**src/rtl/cw_pkg.sv**
```systemverilog
// Shared constants for the constant-weight encoder/decoder pair: widths, the
// theta table and the (n, t) -> u selection, so both sides pick identical d.
package cw_pkg;

  localparam int N_W        = 19;
  localparam int T_W        = 4;
  localparam int D_W        = 18;
  localparam int U_W        = 5;
  localparam int GAP_W      = 18;
  localparam int BEST_D_LAT = 2;

  // theta[t] = ln(2)/t in Q0.16; the product (2n - t + 1) * theta carries 17 fractional bits
  localparam int THETA_W    = 16;
  localparam int THETA_FRAC = 17;
  localparam int PROD_W     = 36;
  localparam int U_MIN      = 2;
  localparam int U_MAX      = 17;

  typedef enum logic [3:0] {
    ST_IDLE,
    ST_CHECK,
    ST_GETGAP,
    ST_CALC,
    ST_CMP,
    ST_EMIT1,
    ST_EMIT0,
    ST_EMITB,
    ST_UPDATE,
    ST_DONE
  } state_e;

  function automatic logic [THETA_W-1:0] theta(input logic [T_W-1:0] t);
    case (t)
      4'd1:    return 16'd45426;
      4'd2:    return 16'd22713;
      4'd3:    return 16'd15142;
      4'd4:    return 16'd11357;
      4'd5:    return 16'd9085;
      4'd6:    return 16'd7571;
      4'd7:    return 16'd6489;
      4'd8:    return 16'd5678;
      4'd9:    return 16'd5047;
      4'd10:   return 16'd4543;
      4'd11:   return 16'd4130;
      4'd12:   return 16'd3786;
      4'd13:   return 16'd3494;
      4'd14:   return 16'd3245;
      4'd15:   return 16'd3028;
      default: return 16'd0;
    endcase
  endfunction

  // u = floor(log2(product)) - THETA_FRAC, clamped to [U_MIN, U_MAX]
  function automatic logic [U_W-1:0] prod_to_u(input logic [PROD_W-1:0] p);
    int msb;
    int u;
    msb = -1;
    for (int i = 0; i < PROD_W; i++) begin
      if (p[i]) msb = i;
    end
    u = msb - THETA_FRAC;
    if (u < U_MIN) u = U_MIN;
    if (u > U_MAX) u = U_MAX;
    return U_W'(u);
  endfunction

endpackage

```
**src/rtl/cw_if.sv**
```systemverilog
// Control, gap-input and bit-output signals of the constant-weight decoder.
interface cw_if;
  import cw_pkg::*;

  logic             start;
  logic [N_W-1:0]   n_init;
  logic [T_W-1:0]   t_init;
  logic             gap_valid;
  logic             gap_ready;
  logic [GAP_W-1:0] gap_in;
  logic             bit_valid;
  logic             bit_ready;
  logic             bit_out;
  logic             busy;
  logic             done;
  logic             err;

  modport master (
    output start, n_init, t_init, gap_valid, gap_in, bit_ready,
    input  gap_ready, bit_valid, bit_out, busy, done, err
  );

  modport slave (
    input  start, n_init, t_init, gap_valid, gap_in, bit_ready,
    output gap_ready, bit_valid, bit_out, busy, done, err
  );
endinterface

```
**src/rtl/cw_best_d.sv**
```systemverilog
// Registered (n, t) -> (d = 2^u, u) selector; two-stage pipeline, latency BEST_D_LAT.
module cw_best_d
  import cw_pkg::*;
(
  input  logic           clk,
  input  logic           rst,
  input  logic [N_W-1:0] n_i,
  input  logic [T_W-1:0] t_i,
  output logic [D_W-1:0] d_o,
  output logic [U_W-1:0] u_o
);

  logic [20:0]       scaled;
  logic [PROD_W-1:0] prod_q, prod_d;
  logic [U_W-1:0]    u_q, u_d;
  logic [D_W-1:0]    d_q, d_d;

  // 2n - t + 1 is twice (n - (t-1)/2), keeping the half-integer exact
  always_comb begin
    scaled = {1'b0, n_i, 1'b0} - 21'(t_i) + 21'd1;
    prod_d = PROD_W'(scaled) * PROD_W'(theta(t_i));
    u_d    = prod_to_u(prod_q);
    d_d    = D_W'(1) << u_d;
  end

  always_ff @(posedge clk) begin
    if (rst) begin
      prod_q <= '0;
      u_q    <= '0;
      d_q    <= '0;
    end else begin
      prod_q <= prod_d;
      u_q    <= u_d;
      d_q    <= d_d;
    end
  end

  assign d_o = d_q;
  assign u_o = u_q;

endmodule

```
**src/rtl/cw_decoder.sv**
```systemverilog
// Constant-weight decoder: turns support gaps of a weight-t, length-n word back
// into the serial bit string the encoder consumed.
module cw_decoder
  import cw_pkg::*;
(
  input logic clk,
  input logic rst,
  cw_if.slave bus
);

  state_e           state_q, state_d;
  logic [N_W-1:0]   n_q, n_d;
  logic [T_W-1:0]   t_q, t_d;
  logic [GAP_W-1:0] gap_q, gap_d;
  logic [D_W-1:0]   d_q, d_d;
  logic [U_W-1:0]   u_q, u_d;
  logic [U_W-1:0]   bitcnt_q, bitcnt_d;
  logic [1:0]       calc_cnt_q, calc_cnt_d;
  logic             err_q, err_d;
  logic [D_W-1:0]   bd_d;
  logic [U_W-1:0]   bd_u;

  cw_best_d u_best_d (
    .clk (clk),
    .rst (rst),
    .n_i (n_q),
    .t_i (t_q),
    .d_o (bd_d),
    .u_o (bd_u)
  );

  always_comb begin
    state_d    = state_q;
    n_d        = n_q;
    t_d        = t_q;
    gap_d      = gap_q;
    d_d        = d_q;
    u_d        = u_q;
    bitcnt_d   = bitcnt_q;
    calc_cnt_d = '0;
    err_d      = err_q;
    case (state_q)
      ST_IDLE: begin
        if (bus.start) begin
          n_d     = bus.n_init;
          t_d     = bus.t_init;
          err_d   = 1'b0;
          state_d = ST_CHECK;
        end
      end
      ST_CHECK: begin
        if (t_q == '0 || n_q <= N_W'(t_q)) state_d = ST_DONE;
        else                               state_d = ST_GETGAP;
      end
      ST_GETGAP: begin
        if (bus.gap_valid) begin
          gap_d = bus.gap_in;
          if (N_W'(bus.gap_in) >= n_q) begin
            err_d   = 1'b1;
            state_d = ST_DONE;
          end else begin
            state_d = ST_CALC;
          end
        end
      end
      // n_q/t_q are frozen here, so the selector output settles after its latency
      ST_CALC: begin
        if (calc_cnt_q == 2'(BEST_D_LAT)) begin
          d_d     = bd_d;
          u_d     = bd_u;
          state_d = ST_CMP;
        end else begin
          calc_cnt_d = calc_cnt_q + 2'd1;
        end
      end
      ST_CMP: begin
        if (D_W'(gap_q) >= d_q) state_d = ST_EMIT1;
        else                    state_d = ST_EMIT0;
      end
      ST_EMIT1: begin
        if (bus.bit_ready) begin
          gap_d   = gap_q - GAP_W'(d_q);
          n_d     = n_q - N_W'(d_q);
          state_d = ST_CALC;
        end
      end
      ST_EMIT0: begin
        if (bus.bit_ready) begin
          bitcnt_d = u_q - U_W'(1);
          state_d  = ST_EMITB;
        end
      end
      ST_EMITB: begin
        if (bus.bit_ready) begin
          if (bitcnt_q == '0) state_d = ST_UPDATE;
          else                bitcnt_d = bitcnt_q - U_W'(1);
        end
      end
      ST_UPDATE: begin
        n_d     = n_q - N_W'(gap_q) - N_W'(1);
        t_d     = t_q - T_W'(1);
        state_d = ST_CHECK;
      end
      ST_DONE: state_d = ST_IDLE;
      default: state_d = ST_IDLE;
    endcase
  end

  always_ff @(posedge clk) begin
    if (rst) begin
      state_q    <= ST_IDLE;
      n_q        <= '0;
      t_q        <= '0;
      gap_q      <= '0;
      d_q        <= '0;
      u_q        <= '0;
      bitcnt_q   <= '0;
      calc_cnt_q <= '0;
      err_q      <= 1'b0;
    end else begin
      state_q    <= state_d;
      n_q        <= n_d;
      t_q        <= t_d;
      gap_q      <= gap_d;
      d_q        <= d_d;
      u_q        <= u_d;
      bitcnt_q   <= bitcnt_d;
      calc_cnt_q <= calc_cnt_d;
      err_q      <= err_d;
    end
  end

  // Outputs depend only on registered state, so they hold steady through stalls
  assign bus.gap_ready = (state_q == ST_GETGAP);
  assign bus.bit_valid = (state_q == ST_EMIT1) || (state_q == ST_EMIT0) ||
                         (state_q == ST_EMITB);
  assign bus.bit_out   = (state_q == ST_EMIT1) ||
                         ((state_q == ST_EMITB) && gap_q[bitcnt_q]);
  assign bus.busy      = (state_q != ST_IDLE) && (state_q != ST_DONE);
  assign bus.done      = (state_q == ST_DONE);
  assign bus.err       = err_q;

endmodule

```
**src/flat_wrapper.sv**
```systemverilog
// flat-port wrapper written by rule: the top's interface ports become plain ports
module cw_decoder_flat import cw_pkg::*;
  (clk, rst, bus_start, bus_n_init, bus_t_init, bus_gap_valid, bus_gap_in, bus_bit_ready, bus_gap_ready, bus_bit_valid, bus_bit_out, bus_busy, bus_done, bus_err);
  cw_if bus_i ();
  input logic clk;
  input logic rst;
  input wire logic [$bits(bus_i.start)-1:0] bus_start;
  input wire logic [$bits(bus_i.n_init)-1:0] bus_n_init;
  input wire logic [$bits(bus_i.t_init)-1:0] bus_t_init;
  input wire logic [$bits(bus_i.gap_valid)-1:0] bus_gap_valid;
  input wire logic [$bits(bus_i.gap_in)-1:0] bus_gap_in;
  input wire logic [$bits(bus_i.bit_ready)-1:0] bus_bit_ready;
  output wire logic [$bits(bus_i.gap_ready)-1:0] bus_gap_ready;
  output wire logic [$bits(bus_i.bit_valid)-1:0] bus_bit_valid;
  output wire logic [$bits(bus_i.bit_out)-1:0] bus_bit_out;
  output wire logic [$bits(bus_i.busy)-1:0] bus_busy;
  output wire logic [$bits(bus_i.done)-1:0] bus_done;
  output wire logic [$bits(bus_i.err)-1:0] bus_err;
  assign bus_i.start = bus_start;
  assign bus_i.n_init = bus_n_init;
  assign bus_i.t_init = bus_t_init;
  assign bus_i.gap_valid = bus_gap_valid;
  assign bus_i.gap_in = bus_gap_in;
  assign bus_i.bit_ready = bus_bit_ready;
  assign bus_gap_ready = bus_i.gap_ready;
  assign bus_bit_valid = bus_i.bit_valid;
  assign bus_bit_out = bus_i.bit_out;
  assign bus_busy = bus_i.busy;
  assign bus_done = bus_i.done;
  assign bus_err = bus_i.err;
  cw_decoder u_core (.clk(clk), .rst(rst), .bus(bus_i));
endmodule
```
**config.mk**
```make
export PLATFORM = ihp-sg13g2
export DESIGN_NAME = cw_decoder_flat
export DESIGN_NICKNAME = d
export VERILOG_FILES = /design/src/rtl/cw_pkg.sv /design/src/rtl/cw_if.sv /design/src/rtl/cw_best_d.sv /design/src/rtl/cw_decoder.sv /design/src/flat_wrapper.sv
export SDC_FILE = /design/constraint.sdc
export NUM_CORES = 1
export LEC_CHECK = 0
export ABC_CLOCK_PERIOD_IN_PS = 5000
export BUFFER_PORTS_ARGS = -buffer_cell sg13g2_buf_2
export CORE_ASPECT_RATIO = 0.9
export CORE_UTILIZATION = 31
export CTS_CLUSTER_SIZE = 7
export DETAILED_ROUTE_END_ITERATION = 10
export GPL_TIMING_DRIVEN = 0
export PLACE_DENSITY_LB_ADDON = 0.15
export SKIP_LAST_GASP = 1
export SLEW_MARGIN = 20
export SYNTH_ARGS = -nofsm -noshare
export SYNTH_HDL_FRONTEND = slang
export SYNTH_SLANG_ARGS = --single-unit
```
**constraint.sdc**
```tcl
create_clock -name clk -period 5 [get_ports clk]
set_input_delay 0.25 -clock clk [delete_from_list [all_inputs] [get_ports clk]]
set_output_delay 0.25 -clock clk [all_outputs]
set_load 0.01 [all_outputs]
```
**Yosys cells after proc, flatten, opt, wreduce, memory -nomap -nowiden**

Memories as Yosys holds them, arrays and structs flattened. A register that Yosys moved wholly into a read port is not among the register bits.
Index checks and enable logic that the tools add are counted.

- $add $sub $neg: 11
- $mul: 1
- Reduce and logical (&&, ||, !) cells: 23
- Bitwise operators: 1
- Mux-type cells: 69
- Divide/modulo/power cells: 0
- Shift-type cells: 1
- Equal/unequal tests: 20
- Order comparisons: 6

Operators with widths:

| cell | count |
|---|---|
| 32-bit 2-to-1 mux | 37 |
| 19-bit one-hot mux with 3 select lines | 1 |
| 4-bit 2-to-1 mux | 12 |
| 19-bit 2-to-1 mux | 2 |
| 19-bit by 18-bit subtractor with 19-bit output | 2 |
| 21-bit by 16-bit multiplier with 36-bit output | 1 |
| 18-bit 2-to-1 mux | 2 |
| 18-bit one-hot mux with 2 select lines | 1 |
| 4-bit one-hot mux with 9 select lines | 1 |
| 32-bit by 6-bit > comparator with 1-bit output, second input constant | 1 |
| 32-bit by 3-bit less-than comparator with 1-bit output, second input constant | 1 |
| 32-bit by 6-bit subtractor with 32-bit output, second input constant | 1 |
| 21-bit by 1-bit adder with 21-bit output, second input constant | 1 |
| 20-bit by 4-bit subtractor with 21-bit output | 1 |
| 5-bit 2-to-1 mux | 4 |
| 18-bit by 19-bit greater-or-equal comparator with 1-bit output | 1 |
| 19-bit by 4-bit <= comparator with 1-bit output | 1 |
| 19-bit by 1-bit subtractor with 19-bit output, second input constant | 1 |
| 18-bit greater-or-equal comparator | 1 |
| 1-bit by 5-bit left shift with 18-bit output, first input constant | 1 |
| 18-bit subtractor | 1 |
| 4-bit by 3-bit equality test with 1-bit output, second input constant | 4 |
| 2-bit inequality test, second input constant | 6 |
| 5-bit one-hot mux with 2 select lines | 1 |
| 28 further kinds | 47 |

- Memories: 1
- Memory bits (read-only): 256
- Bits in latches: 0
- RAM bits: 0
- Register bits after elaboration: 135

Memories:

| name | words | width | read ports | clocked after Yosys merged registers in | wr ports | line | source |
|---|---|---|---|---|---|---|---|
| (no name shown) | 16 | 16 | 1 | 1 | 0 | cw_pkg.sv:33 | `case (t)` |

**Depth between registers and ports, before layout**

- Depth after elaboration: 42
- Depth in mapped cells: 44
- Gate-level depth less buffers: 31

**Modules after synthesis**

Synthesis repeated with hierarchy kept, for this count alone.

- Cell total of the unflattened synthesis: 4,655
- Area, all modules: 51,358.6 µm²

Modules (own cells, without submodules):

| module | sequential area each (µm²) | instances | cells each | area an instance (µm²) |
|---|---|---|---|---|
| cw_best_d | 2,890.3 | 1 | 3,560 | 38,024.2 |
| cw_decoder | 3,723.1 | 1 | 1,095 | 13,334.4 |

**Least setup slack after synthesis**

OpenSTA, ideal clock, no wires.

- Kind: reg2reg
- Start: reg u_core.t_q[1]
- End: reg u_core.u_best_d.prod_q[35]
- Stages on the path, launching flop included: 43
- Data arrival time: 4.638 ns
- Data required time: 4.877 ns
- Path slack: 0.238 ns
- Buffers on the path: 12
- Cell sequence: dfrbpq_1 buf_8 nor2b_2 buf_8 a221oi_1 buf_8 or4_1 buf_2 buf_8 buf_8 a22oi_1 xnor2_1 xnor2_1 buf_1 mux2_1 buf_1 a221oi_1 buf_1 [... 7 more ...] and2_1 a221oi_1 or2_1 o21ai_1 o21ai_1 buf_4 a221oi_1 or2_1 buf_4 o21ai_1 a22oi_1 o21ai_1 a21oi_2 o21ai_1 a21oi_2 o21ai_1 xnor2_1 nor2_2

- Cells in the longest elaborated chain, start to end: 3

RTL lines:

| what | line | source |
|---|---|---|
| start, declared | cw_decoder.sv:13 | `logic [T_W-1:0] t_q, t_d;` |
| start signal, assigned | cw_decoder.sv:123 | `t_q <= t_d;` |
| 20-bit by 4-bit subtractor with 21-bit output | cw_best_d.sv:20 | `scaled = {1'b0, n_i, 1'b0} - 21'(t_i) + 21'd1;` |
| 21-bit by 1-bit adder with 21-bit output | cw_best_d.sv:20 |  |
| 21-bit by 16-bit multiplier with 36-bit output | cw_best_d.sv:21 | `prod_d = PROD_W'(scaled) * PROD_W'(theta(t_i));` |
| end signal, assigned | cw_best_d.sv:32 | `prod_q <= prod_d;` |
| end, declared | cw_best_d.sv:14 | `logic [PROD_W-1:0] prod_q, prod_d;` |

No other way between the ends.
A chain may end at the register's enable or synchronous reset.

==> metrics.txt <==
failing checks=max-fanout violations, negative setup slack; Total Routed Length=178000 um; diodes inserted=0; worst skew pair latency=0.34 ns; commonest cells after routing, fill and taps aside=815 x buf_1, 554 x nand2_1, 489 x nor2_1; crit path capture type=register; Post-Syn Area per Cell=11.1 um2; GR Util Metal3=19.8%; vias in the first global route=32700; largest net degree at the start of global routing=17; Congestion Overflow GR=0; Clock Tree Buf Depth=3; Site Rows=101; worst slew pin tran=1.34 ns; post-synthesis sequential area ratio=14.6%; synth top area cells=dfrbpq_1 15%, xnor2_1 13%, o21ai_1 8.4%; Mapped Area=50700 um2; period utilization=116%; final setup fails=10; Max Clock Freq=0.173 GHz; CP peak stage delay=0.27 ns; Avg WL per Cell=32.7 um; clock root buffer=buf_16; area leader, netlist=dfrbpq_1; Slew HR=46.5%; Die H=418 um; die width=461 um; CTS sink count=151; DRC violations left=0; gpl congestion=0.543; first drt pass iteration count=8; CP max-delay cell=buf_1; routing usage on Metal4=1.21%; Synth cell types=41; layout cell share with drive strength beyond 1=11.0%; hold crit path type=primary input to register; Final Cell Area=60900 um2; max-fanout violation count=1; top_reg_cell synth=dfrbpq_1; I/O Pins=52; post-synthesis register bit count=151; Ys Warns=1; grt peak-use layer=Metal2; nets=5476; GR Util All Layers=11.5%; n_taps=0; initial antenna violation count=1; Vias=34800; Max Cap Violations=0; final worst-path setup slack=-0.784 ns; 1st-iter DRT viols=2760; post-synthesis cell count=4566; Antenna Nets Post-Route=0; Critical Path AT=5.99 ns; GR Util Metal2=25.1%; Starting Density=31.2%; IO buf count=50; Setup CP Type=register to register; CTS tree=built; area delta synth->final=20.2%; Die ar.=193000 um2; cts bufs inserted=49; Vias/cell=6.39; hpwl dp=146000 um; status=finished, violations left; top-area cell type share of the netlist area=14.6%; CP startpoint kind=register; Min Clock Period, post-route=5.78 ns; Fin. Hold Viols=0; Req. time, crit path=5.20 ns; Layout Skew=0.0410 ns; CP Max Fanout=8; area of the core=163000 um2; first-pass GRT wire length=252000 um; RSZ-0062 raised after global routing=yes; cell mode on critical path=buf_2; Max Transition Viols Final=0; placed instance area=53900 um2; H-tree depth=5; most common cell after layout, fill and taps aside=buf_1; clock-pin slew on the worst setup and hold paths=0.02 ns
==> synth_stat cells, types with 3 or more instances <==
cell type	count
nand2_1	572
nor2_1	501
o21ai_1	469
xnor2_1	446
buf_1	391
a21oi_1	354
a22oi_1	158
xor2_1	157
dfrbpq_1	151
inv_1	141
nand3_1	128
nor3_1	112
nand2b_1	110
a21o_1	99
a221oi_1	99
and2_1	93
nor2b_1	90
buf_2	84
or2_1	57
buf_4	55
nand4_1	53
nor4_1	47
mux2_1	40
and3_1	23
or3_1	21
nand3b_1	18
or4_1	17
and4_1	15
a21oi_2	14
buf_8	14
nor4_2	9
nand2_2	6
mux4_1	5
nor3_2	4
inv_2	3
nor2_2	3
==> logic make-up after synthesis <==
logic type | Yosys count | synth area share [%]
AO/OA/AOI/OAI | 1193 | 23.8
multiplexers | 45 | 1.81
other | 2 | 0.0287
AND/OR/NAND/NOR | 1882 | 31.4
buffers and inverters | 690 | 11.1
XOR/XNOR | 603 | 17.3
flip-flops | 151 | 14.6
==> final timing paths <==
| kind | start | slack (ns) | cells past startpoint | endpoint |
|---|---|---|---|---|
| worst max register to register | register | -0.78 | 41 | u_core.u_best_d.prod_q[32] |
| worst min-delay path | bus_gap_in[2] | 0.21 | 3 | u_core.gap_q[2] |
| worst max-delay path | register | -0.78 | 41 | u_core.u_best_d.prod_q[32] |
| worst min register to register | u_core.calc_cnt_q[0] | 0.27 | 1 | u_core.calc_cnt_q[0] |
==> metrics by stage <==
stage	setup WS, ns	util (%)	hold WS, ns	std cells	TNS (ns)
after floorplan	0.238	-	0.252	4717	0
after global placement	-1.31	32.1	0.266	4767	-10.35
after detailed placement	-2.29	33.1	0.266	4996	-29.77
after CTS	-0.750	36.4	0.0558	5269	-4.87
after global routing	-1.21	37.5	0.0373	5437	-9.93
final	-0.784	37.5	0.207	5437	-5.35
==> worst max-delay path: cells and delay by family, from the launching register on <==
kind            cells  cell delay (ns)
buf+inv            15             2.36
simple gates       13             1.43
compound gates     10             1.27
xor+xnor            2             0.27
mux                 1             0.18
flops               1             0.16
==> layer usage <==
| metal | wire length, um | vias up |
|---|---|---|
| Metal1 | - | 17100 |
| Metal2 | 78500 | 16000 |
| Metal3 | 82900 | 1591 |
| Metal4 | 14400 | 130 |
| Metal5 | 2070 | - |
==> area by class of cell <==
class / count / area (um2)
Fill cell: 11100 / 102000
Multi-Input combinational cell: 3723 / 38200
Sequential cell: 151 / 7410
Timing Repair Buffer: 693 / 6390
Buffer: 515 / 4730
Clock buffer: 49 / 2220
Tie cell: 153 / 1110
Inverter: 144 / 798
Clock inverter: 9 / 49.0
==> repair_timing <==
item | 4_1_cts | 5_1_grt
hold buffers | 1 | 0
setup buffers | 235 | 178
pin swaps | 183 | 155
endpoints found under the setup margin | 25 | 18
hold endpoints to repair | 1 | 0
gates resized for setup | 272 | 106
Power is not shown: default switching activity piles up to over one toggle a cycle in this logic, so the estimate is an artifact.
